`config.mk`:
```
export PLATFORM = asap7
export DESIGN_NAME = hazard_forward_unit
export DESIGN_NICKNAME = d
export VERILOG_FILES = /design/src/rtl/hazard_forward_unit.sv
export SDC_FILE = /design/constraint.sdc
export NUM_CORES = 1
export LEC_CHECK = 0
export BUFFER_PORTS_ARGS = -buffer_cell BUFx2_ASAP7_75t_R
export CORE_MARGIN = 0.5
export CORE_UTILIZATION = 24
export CORNER = BC
export CTS_CLUSTER_SIZE = 10
export DETAILED_ROUTE_END_ITERATION = 8
export GPL_TIMING_DRIVEN = 0
export PLACE_DENSITY_LB_ADDON = 0.12
export RECOVER_POWER = 100
export SYNTH_ARGS = -nofsm -noshare
export SYNTH_HDL_FRONTEND = slang
export SYNTH_SLANG_ARGS = --single-unit
```
`constraint.sdc`:
```
# times in ps, capacitances in fF
create_clock -name Clk -period 250 [get_ports Clk]
set_input_delay 50 -clock Clk [delete_from_list [all_inputs] [get_ports Clk]]
set_output_delay 50 -clock Clk [all_outputs]
set_load 2 [all_outputs]
```
`src/rtl/hazard_forward_unit.sv`:
```
// Operand-forwarding select generation and stall/flush control for a 5-stage pipeline.
// Forwarding selects are registered so they are stable for the whole EX cycle.
module hazard_forward_unit #(
  parameter int unsigned FLUSH_CYCLES = 1
) (
  input  logic       Clk,
  input  logic       Reset_n,
  input  logic       ID_Valid,
  input  logic [4:0] ID_rs,
  input  logic [4:0] ID_rt,
  input  logic       ID_UsesRs,
  input  logic       ID_UsesRt,
  input  logic [4:0] EX_destinationReg,
  input  logic       EX_RegWrite,
  input  logic       EX_MemRead,
  input  logic       PCSrc,
  output logic [1:0] A_Mux_sel,
  output logic [1:0] B_Mux_sel,
  output logic       PCWrite,
  output logic       IFID_Write,
  output logic       IDEX_Bubble,
  output logic       IFID_Flush
);

  typedef enum logic [1:0] {
    RUN   = 2'd0,
    STALL = 2'd1,
    FLUSH = 2'd2
  } state_t;

  localparam logic [1:0] SEL_REG = 2'b00;
  localparam logic [1:0] SEL_WB  = 2'b01;
  localparam logic [1:0] SEL_MEM = 2'b10;
  localparam logic [1:0] CNT_RELOAD = 2'(FLUSH_CYCLES - 1);

  state_t     state_q, state_d;
  logic [1:0] cnt_q, cnt_d;
  logic [4:0] mem_dest_q;
  logic       mem_wr_q;
  logic [1:0] a_sel_q, a_sel_d;
  logic [1:0] b_sel_q, b_sel_d;
  logic [1:0] a_next, b_next;
  logic       load_use;

  // EX producer is younger than MEM, so it wins; $0 is hardwired and never forwards.
  function automatic logic [1:0] fwd_sel(
    input logic       uses,
    input logic [4:0] src,
    input logic       ex_wr,
    input logic [4:0] ex_dst,
    input logic       mem_wr,
    input logic [4:0] mem_dst
  );
    logic [1:0] sel;
    sel = SEL_REG;
    if (uses && (src != '0)) begin
      if (ex_wr && (ex_dst == src))
        sel = SEL_MEM;
      else if (mem_wr && (mem_dst == src))
        sel = SEL_WB;
    end
    return sel;
  endfunction

  always_comb begin
    a_next = fwd_sel(ID_UsesRs, ID_rs, EX_RegWrite, EX_destinationReg, mem_wr_q, mem_dest_q);
    b_next = fwd_sel(ID_UsesRt, ID_rt, EX_RegWrite, EX_destinationReg, mem_wr_q, mem_dest_q);
  end

  always_comb begin
    load_use = ID_Valid && EX_MemRead && EX_RegWrite && (EX_destinationReg != '0) &&
               ((ID_UsesRs && (ID_rs == EX_destinationReg)) ||
                (ID_UsesRt && (ID_rt == EX_destinationReg)));
  end

  always_comb begin
    state_d     = state_q;
    cnt_d       = cnt_q;
    PCWrite     = 1'b1;
    IFID_Write  = 1'b1;
    IDEX_Bubble = 1'b0;
    IFID_Flush  = 1'b0;
    case (state_q)
      RUN, STALL: begin
        if (PCSrc) begin
          IFID_Flush  = 1'b1;
          IDEX_Bubble = 1'b1;
          if (FLUSH_CYCLES > 1) begin
            state_d = FLUSH;
            cnt_d   = CNT_RELOAD;
          end else begin
            state_d = RUN;
          end
        end else if ((state_q == RUN) && load_use) begin
          PCWrite     = 1'b0;
          IFID_Write  = 1'b0;
          IDEX_Bubble = 1'b1;
          state_d     = STALL;
        end else begin
          state_d = RUN;
        end
      end
      FLUSH: begin
        IFID_Flush  = 1'b1;
        IDEX_Bubble = 1'b1;
        if (PCSrc) begin
          cnt_d = CNT_RELOAD;
        end else if (cnt_q <= 2'd1) begin
          state_d = RUN;
          cnt_d   = '0;
        end else begin
          cnt_d = cnt_q - 2'd1;
        end
      end
      default: begin
        state_d = RUN;
        cnt_d   = '0;
      end
    endcase
  end

  always_comb begin
    a_sel_d = IDEX_Bubble ? SEL_REG : a_next;
    b_sel_d = IDEX_Bubble ? SEL_REG : b_next;
  end

  always_ff @(posedge Clk or negedge Reset_n) begin
    if (!Reset_n) begin
      state_q    <= RUN;
      cnt_q      <= '0;
      mem_dest_q <= '0;
      mem_wr_q   <= 1'b0;
      a_sel_q    <= '0;
      b_sel_q    <= '0;
    end else begin
      state_q    <= state_d;
      cnt_q      <= cnt_d;
      mem_dest_q <= EX_destinationReg;
      mem_wr_q   <= EX_RegWrite;
      a_sel_q    <= a_sel_d;
      b_sel_q    <= b_sel_d;
    end
  end

  assign A_Mux_sel = a_sel_q;
  assign B_Mux_sel = b_sel_q;

endmodule

```
==> impl_metrics.py, run 1 <==
metrics = {
    "outcome": {
        "outcome": "finished, final reports clean",
    },
    "worst_hold_path": {
        "worstHoldPathType": "input pin to asynchronous set/reset pin",
    },
    "sta": {
        "layout_worst_path_cycle_share": 0.979,
        "finalSetupTns_ps": 0,
        "layout_setup_ws_ps": 5.35,
        "fin_crit_ps": 245,
        "max_freq_mhz": 4090,
        "setup_viol": 0,
        "hold_viol": 0,
        "skew_ps": 1.64,
        "worstMarginPinSlew_ps": 37.2,
        "slew_headroom": 0.884,
        "slew_violations": 0,
        "rsz0062_at_grt": "false",
        "fin_hold_ws_ps": 20.2,
    },
    "power": {
        "p_per_area_mw_per_mm2": 9000,
        "switchingPower_uw": 42.1,
        "p_clk_frac": 0.312,
        "vdd_drop_max_mv": 1.65,
        "p_leak_uw": 0.00788,
        "cellInternalPower_uw": 93.6,
        "seqPwrFrac": 0.357,
        "combPwrFrac": 0.331,
        "netSwitchingFraction": 0.310,
    },
    "cts": {
        "clkLatencyLatePin_ps": 29,
        "cts_made_buffers": 3,
        "cts_tree": "done",
        "clk_pin_slew_ps": 14,
        "htreeDepth": 1,
        "clock_path_buffers": 2,
        "clock_sinks": 11,
        "holdBufCountCts": 0,
        "cts_root_buffer": "BUFx2",
    },
    "detailed_routing": {
        "wl_um": 208,
        "ant_nets": 0,
        "num_vias": 781,
        "wire_per_inst_um": 1.28,
        "post_drt_via_cell_ratio": 4.79,
        "wl_m4_um": 15,
        "drc": 0,
        "wl_m2_um": 73,
        "m3WireLength_um": 108,
        "first_iter_violations": 16,
        "drtPass1Iterations": 4,
    },
    "layout": {
        "final_util": 0.353,
        "drive_gt1_frac": 0.478,
        "fin_nets": 139,
        "layout.cells.non_filler": 163,
        "multi_input_area_sq_um": 5.69,
        "seq_area_sq_um": 4.17,
        "syn_to_final_growth_pct": 41.4,
        "nFillCells": 225,
        "diodes": 0,
    },
    "yosys": {
        "yosysSeqAreaShare": 0.391,
        "synth.distinct_cells": 20,
        "netlist_area_sq_um": 10.7,
        "yosys_warnings": 1,
        "synth-seq-cells": 11,
        "syn_area_per_cell_sq_um": 0.150,
        "syn_inst": 71,
    },
    "placed_design": {
        "dp.cells": 159,
        "dp_hpwl_um": 185,
        "portBuffers": 30,
        "place.gp.congestion": 0.479,
        "place_ws_ps": -14.3,
    },
    "grt": {
        "grt_first_pass_wirelength_um": 342,
        "grt_max_degree": 12,
        "grt_overflow": 0,
        "grt_usage": 0.0492,
        "grt_pass1_vias": 832,
    },
    "floorplanning": {
        "dieArea_sq_um": 58.7,
        "dieWidth_um": 7.66,
        "initial_core_util": 0.250,
        "num_rows": 24,
        "core_area_sq_um": 42.7,
        "die_h_um": 7.66,
        "io_pins": 31,
    },
    "worst_setup_path": {
        "path_common_cell": "BUFx4f",
        "crit_slowest_cell": "OR5x1",
        "crit_type": "input pin to primary output",
        "critPathMaxStageDelay_ps": 30,
        "arrival_ps": 195,
        "crit_chain": "BUFx4f > XOR2x1 > AO221x1 > OR5x1 > AO21x2 > BUFx4f > NAND2x1 > BUFx2",
        "r2r_start": "mem_dest_q[4]",
        "endpoint_kind": "primary output",
        "reg2reg_to": "B_Mux_sel[0]",
        "r2r_setup_slack_ps": 99,
        "r2r_cells": 3,
        "cp.required_ps": 200,
        "crit_path_end": "IDEX_Bubble",
        "critPathLaunchType": "input pin",
        "worst-path-max-fanout": 6,
        "startpoint": "EX_destinationReg[1]",
    },
    "run": {
        "cap_viol_max_count": 0,
    },
}
timing repair:
action / 4_1_cts / 5_1_grt
setup endpoints to repair: 2 / 2
pin swaps: 2 / 3
setup buffers: 1 / 0
gates resized for setup: 1 / 4
worst min path at each step:
stage	from	endpoint	slack, ps	cells past startpoint
floorplan	Reset_n	A_Mux_sel[0]	33	0
global placement	mem_wr_q	B_Mux_sel[0]	48	2
detailed placement	mem_wr_q	A_Mux_sel[0]	47	2
CTS	Reset_n	state_q[0]	21	1
global route	EX_destinationReg[1]	mem_dest_q[1]	19	1
finish	Reset_n	state_q[0]	20	1
per-stage QoR:
step	instance area, sq um	power (uW)
after floorplan	11.1	76.9
after global placement	14.7	94.1
after detailed placement	14.7	94.3
after CTS	15.1	137
after global routing	15.1	141
final	15.1	136
flip-flops by register name, summed over array words and instances (netlist names):
name and count:
state_q 1, mem_dest_q 5, A_Mux_sel 2, mem_wr_q 1, B_Mux_sel 2
area by class of cell:
class | instances | share of cell area
Buffer | 1 | 0.00484
Clock buffer | 4 | 0.0193
Inverter | 14 | 0.0406
Multi-Input combinational cell | 43 | 0.377
Sequential cell | 11 | 0.277
Tap cell | 48 | 0.0928
Tie cell | 11 | 0.0319
Timing Repair Buffer | 31 | 0.157
synthesized netlist by cell type:
| cell | n | area share |
|---|---|---|
| NOR2x1 | 1 | 0.0082 |
| BUFx2 | 2 | 0.014 |
| NAND3x1 | 2 | 0.030 |
| XOR2x2 | 10 | 0.15 |
| AND2x4 | 1 | 0.014 |
| AND3x1 | 5 | 0.041 |
| DFFASRHQNx1 | 11 | 0.39 |
| AND5x1 | 5 | 0.055 |
| AO22x1 | 1 | 0.012 |
| NAND2x1 | 1 | 0.0082 |
| INVx1 | 14 | 0.057 |
| TIEHIx1 | 1 | 0.0041 |
| XNOR2x2 | 5 | 0.075 |
| AND3x2 | 1 | 0.0096 |
| AO21x2 | 1 | 0.0096 |
| XOR2x1 | 1 | 0.016 |
| AO221x1 | 1 | 0.014 |
| OR5x1 | 5 | 0.055 |
| OAI22x1 | 2 | 0.027 |
| OR2x2 | 1 | 0.0082 |
worst max-delay path: cells and delay by family:
kind / cells / cell delay, ps
simple gates: 2 / 37
buf+inv: 3 / 45
xor+xnor: 1 / 17
compound gates: 2 / 44
layer usage:
layer | part of all wire | up-vias | track usage
M1 | - | 319 | -
M5 | 0.058 | 0 | 0.0159
M2 | 0.35 | 398 | 0.0885
M7 | 0 | - | 0
M4 | 0.072 | 17 | 0.0237
M3 | 0.52 | 47 | 0.109
M6 | 0 | 0 | 0
placed cells by master, fill, tap and decap left out, drive strengths merged:
cell and instances:
AO22 1, AO221 1, OR5 5, AND2 1, AO21 1, INV 14, OAI22 2, NAND3 2
XOR2 11, NOR2 1, OR2 1, DFFASRHQN 11, XNOR2 5, AND3 6, NAND2 1, BUF 36
AND5 5, TIEHI 11
cells by family after synthesis:
kind of cell | count (synthesis) | share of synthesized area
DFF | 11 | 0.391
and+or+nand+nor | 22 | 0.228
AOI/OAI and AO/OA | 5 | 0.0629
xor gates and xnor gates | 16 | 0.242
buffers and inverters | 16 | 0.0711
other | 1 | 0.00410
power groups by stage:
stage / Sequential (uW) / Combinational, uW / Clock, uW
finish: 48.4 / 44.9 / 42.4
detailed placement: 49.6 / 44.7 / 0
floorplan: 49.3 / 27.6 / 0
CTS: 48.5 / 44.9 / 43.6
global placement: 49.6 / 44.5 / 0
global route: 48.5 / 46.9 / 45.8
(Power assumes the default switching activity.)
==> run 2: changes to the inputs <==
- CELL_PAD_IN_SITES_DETAIL_PLACEMENT: default -> 0
- CELL_PAD_IN_SITES_GLOBAL_PLACEMENT: default -> 1
- CTS_CLUSTER_SIZE: 10 -> 28
==> run 2 against run 1 <==
Compared with the run above:
- largest cell class unchanged
- critical path depth is the same
- global-route usage grew 0.29 points
- sequential share of layout area shrank 0.11 points
==> impl_metrics.py, run 2 (synthesis results as in run 1) <==
metrics = {
    "outcome": {
        "outcome": "finished, final reports clean",
    },
    "sta": {
        "worstMarginPinSlew_ps": 37.9,
        "finalSetupTns_ps": 0,
        "slew_violations": 0,
        "skew_ps": 2.04,
        "hold_viol": 0,
        "max_freq_mhz": 4060,
        "fin_hold_ws_ps": 18.2,
        "fin_crit_ps": 246,
        "layout_worst_path_cycle_share": 0.985,
        "slew_headroom": 0.882,
        "rsz0062_at_grt": "false",
        "setup_viol": 0,
    },
    "power": {
        "p_per_area_mw_per_mm2": 8950,
        "p_leak_uw": 0.00795,
        "p_clk_frac": 0.314,
        "seqPwrFrac": 0.358,
        "vdd_drop_max_mv": 1.27,
        "switchingPower_uw": 42.0,
        "cellInternalPower_uw": 93.4,
        "netSwitchingFraction": 0.310,
        "combPwrFrac": 0.329,
    },
    "detailed_routing": {
        "first_iter_violations": 0,
        "drc": 0,
        "ant_nets": 0,
        "drtPass1Iterations": 1,
        "num_vias": 811,
        "wl_um": 220,
        "post_drt_via_cell_ratio": 4.95,
        "wire_per_inst_um": 1.34,
    },
    "grt": {
        "grt_use_m2": 0.0942,
        "grt_overflow": 0,
        "m3_usage": 0.113,
        "grt_pass1_vias": 848,
        "grt_first_pass_wirelength_um": 358,
        "grt_use_m4": 0.0273,
        "grt_usage": 0.0521,
        "grt_busiest_layer": "M3",
        "grt_max_degree": 12,
    },
    "floorplanning": {
        "num_rows": 24,
        "io_pins": 31,
        "die_h_um": 7.66,
        "core_area_sq_um": 42.7,
        "dieArea_sq_um": 58.7,
        "initial_core_util": 0.250,
        "dieWidth_um": 7.66,
    },
    "layout": {
        "final_util": 0.355,
        "post-route-cell-area_sq_um": 15.1,
        "final_cell_mix": "33 x BUFx2, 14 x INVx1, 11 x DFFASRHQNx1, 11 x TIEHIx1, 10 x XOR2x2",
        "drive_gt1_frac": 0.483,
        "top_register": "mem_dest_q",
        "largest_reg_flops": 5,
        "syn_to_final_growth_pct": 42.0,
        "diodes": 0,
        "final_common_cell": "BUFx2",
        "fin_nets": 140,
    },
    "cts": {
        "clkLatencyLatePin_ps": 30,
        "holdBufCountCts": 0,
        "htreeDepth": 1,
        "cts_root_buffer": "BUFx2",
        "cts_made_buffers": 3,
        "clock_path_buffers": 2,
        "clk_pin_slew_ps": 15,
        "cts_tree": "done",
        "clock_sinks": 11,
    },
    "worst_setup_path": {
        "crit_type": "input pin to primary output",
        "critPathLaunchType": "input pin",
        "r2r_setup_slack_ps": 99,
        "worst-path-max-fanout": 3,
        "cp.required_ps": 200,
        "endpoint_kind": "primary output",
        "arrival_ps": 196,
    },
    "placed_design": {
        "portBuffers": 30,
        "dpl_cell_area_sq_um": 14.7,
        "place.gp.congestion": 0.485,
        "dp_hpwl_um": 188,
    },
    "worst_hold_path": {
        "worstHoldPathType": "input pin to register",
    },
    "run": {
        "cap_viol_max_count": 0,
    },
}
[run 2: what timing repair did]
action | 4_1_cts | 5_1_grt
setup buffers | 1 | 0
endpoints found under the setup margin | 2 | 2
pin swaps | 2 | 4
gates resized for setup | 1 | 5
gates cloned | 0 | 0
[run 2: cell type report]
type                    instances  area [sq um]
plain buffers                   2         0.146
clock buffers                   4         0.292
fillers                       226          27.6
inverters                      14         0.612
multi-input cells              43          5.63
flip-flops and latches         11          4.17
well taps                      48          1.40
tie cells                      11         0.481
repair buffers                 31          2.41
[run 2: metrics by stage]
stage	worst slack (ps)	total power [uW]	cells
5_1_grt	0.131	141	164
3_5_place_dp	-14.6	94.4	159
3_3_place_gp	-13.2	94.2	159
4_1_cts	0.496	137	164
6_report	3.81	135	164
2_1_floorplan	22.0	76.9	81
[run 2: layer usage]
layer,vias to the layer above,routed length [um]
M1,321,-
M2,432,81
M3,40,112
M4,18,15
M5,0,10
M6,0,0
M7,-,0
[run 2: critical path, cell delays in order]
cell     delay (ps)
BUFx4f           12
XOR2x1           17
AO221x1          24
OR5x1            29
AO21x2           20
OR2x2            17
BUFx2            13
BUFx3            13
[run 2: final timing paths]
check,endpoint,startpoint,cells past startpoint
hold / removal,mem_dest_q[1],EX_destinationReg[1],1
setup / recovery,PCWrite,ID_rt[1],8
setup reg to reg,A_Mux_sel[0],mem_dest_q[3],3
max in group asynchronous,mem_dest_q[2],Reset_n,1
min in group asynchronous,state_q[0],Reset_n,1
hold reg to reg,B_Mux_sel[0],mem_wr_q,2
[run 2: power by group through the flow]
stage                     Sequential [uW]  Clock [uW]  Combinational (uW)
final                                48.4        42.5                44.5
after global routing                 48.5        45.8                46.7
after CTS                            48.5        43.8                45.0
after detailed placement             49.6           0                44.8
after global placement               49.6           0                44.6
after floorplan                      49.3           0                27.6
==> run 3: changes to the inputs <==
- CORE_ASPECT_RATIO: default -> 2
- GPL_TIMING_DRIVEN: 0 -> default
- SLEW_MARGIN: default -> 25
==> run 3 against run 2 <==
Compared with the run above:
- final cell count grew 11%
- final area grew 1.9%
- clock skew shrank 0.50 ps
==> impl_metrics.py, run 3 (synthesis results as in run 1) <==
metrics = {
    "power": {
        "p_leak_uw": 0.00757,
        "vdd_drop_max_mv": 1.98,
        "p_per_area_mw_per_mm2": 8900,
    },
    "cts": {
        "clock_path_buffers": 2,
        "cts_root_buffer": "BUFx2",
        "clkLatencyLatePin_ps": 30,
        "htreeDepth": 1,
        "holdBufCountCts": 0,
        "clk_pin_slew_ps": 16,
        "cts_made_buffers": 3,
        "ctsResizeCount": 0,
        "clock_sinks": 11,
        "postCtsSetupRepairBufs": 0,
        "cts_tree": "done",
    },
    "sta": {
        "rsz0062_at_grt": "false",
        "fin_crit_ps": 245,
        "skew_ps": 1.54,
        "hold_viol": 0,
        "slew_headroom": 0.881,
        "finalSetupTns_ps": 0,
        "layout_worst_path_cycle_share": 0.980,
        "worstMarginPinSlew_ps": 38.1,
        "setup_viol": 0,
        "slew_violations": 0,
        "max_freq_mhz": 4080,
    },
    "worst_setup_path": {
        "crit_slowest_cell": "OR5x1",
        "crit_buf_inv": 2,
        "crit_chain": "BUFx2 > XOR2x1 > AO221x1 > OR5x1 > AO21x2 > OR2x2 > BUFx2",
        "crit_type": "input pin to primary output",
        "critPathLaunchType": "input pin",
        "r2r_start": "mem_dest_q[0]",
        "critPathMaxStageDelay_ps": 29,
        "cp.required_ps": 200,
        "path_common_cell": "BUFx2",
        "worst-path-max-fanout": 5,
        "endpoint_kind": "primary output",
        "path_delay_family": "simple AND/OR/NAND/NOR gates",
        "arrival_ps": 195,
        "startpoint": "EX_destinationReg[1]",
    },
    "detailed_routing": {
        "wire_per_inst_um": 1.35,
        "post_drt_via_cell_ratio": 4.36,
        "wl_um": 246,
        "first_iter_violations": 21,
        "num_vias": 794,
        "drc": 0,
        "ant_nets": 0,
        "drtPass1Iterations": 2,
    },
    "worst_hold_path": {
        "worstHoldPathType": "input pin to asynchronous set/reset pin",
    },
    "placed_design": {
        "portBuffers": 30,
        "dp.cells": 178,
        "dp_hpwl_um": 218,
        "place.gp.congestion": 0.529,
    },
    "layout": {
        "final_cell_mix": "35 x BUFx2, 14 x INVx1, 11 x DFFASRHQNx1, 11 x TIEHIx1, 10 x XOR2x2",
        "largest_reg_flops": 5,
        "fin_nets": 138,
        "final_common_cell": "BUFx2",
        "top_register": "mem_dest_q",
        "diodes": 0,
        "syn_to_final_growth_pct": 44.7,
        "layout.cells.non_filler": 182,
        "drive_gt1_frac": 0.474,
    },
    "floorplanning": {
        "dieArea_sq_um": 59.5,
        "io_pins": 31,
        "die_h_um": 10.4,
        "dieWidth_um": 5.71,
        "num_rows": 34,
        "initial_core_util": 0.250,
        "core_area_sq_um": 42.6,
    },
    "run": {
        "cap_viol_max_count": 0,
    },
    "grt": {
        "grt_overflow": 0,
        "grt_first_pass_wirelength_um": 379,
        "grt_pass1_vias": 853,
        "grt_max_degree": 12,
        "grt_usage": 0.0539,
    },
    "outcome": {
        "outcome": "finished, final reports clean",
    },
}
## run 3: cell count changes in the layout (fill, tap and decap cells not counted), sizes merged
| cell | change |
|---|---|
| BUF | -2 |
## run 3: final cells by class
| type | instances | area (sq um) |
|---|---|---|
| clock buffer | 4 | 0.292 |
| sequential | 11 | 4.17 |
| tie | 11 | 0.481 |
| inverter | 14 | 0.612 |
| tap | 68 | 1.98 |
| fill | 244 | 27.2 |
| timing repair buffer | 31 | 2.26 |
| multi-input combinational | 43 | 5.63 |
## run 3: worst reg2reg max path, stage delays in order, from the launching register on
cell         delay, ps
DFFASRHQNx1         49
XOR2x2              29
AND5x1              30
AND5x1              31
## run 3: final timing paths
kind / end / slack (ps) / cells after the start
max in group asynchronous: mem_dest_q[0] / 220 / 1
worst max-delay path: IFID_Write / 5 / 7
min in group Clk: mem_dest_q[2] / 22 / 1
worst min register to register: B_Mux_sel[0] / 49 / 2
worst min-delay path: A_Mux_sel[1] / 20 / 1
worst max register to register: B_Mux_sel[0] / 99 / 3
## run 3: stage by stage
| step | hold slack (ps) | util | cell area (sq um) | setup WS (ps) | power [uW] |
|---|---|---|---|---|---|
| 6_report | 19.8 | 0.362 | 15.4 | 5.07 | 137 |
| 5_1_grt | 19.5 | 0.362 | 15.4 | 1.23 | 143 |
| 4_1_cts | 20.2 | 0.364 | 15.5 | 4.95 | 140 |
| 3_5_place_dp | 50.5 | 0.357 | 15.2 | 5.00 | 94.7 |
| 3_3_place_gp | 49.4 | 0.357 | 15.2 | 6.53 | 94.7 |
| 2_1_floorplan | 33.1 | - | 11.1 | 22.0 | 76.9 |
## run 3: layer usage
metal / GRT usage / wire length (um)
M6: 0 / 0
M5: 0.0270 / 12
M3: 0.132 / 149
M2: 0.0838 / 74
M4: 0.0132 / 10
M7: 0 / 0
## run 3: power by group
part	total [uW]	internal, uW	leakage, uW	switching, uW
Clock	45.0	21.2	0.000174	23.7
Combinational	43.8	24.4	0.00619	19.4
Sequential	48.5	46.7	0.00121	1.71
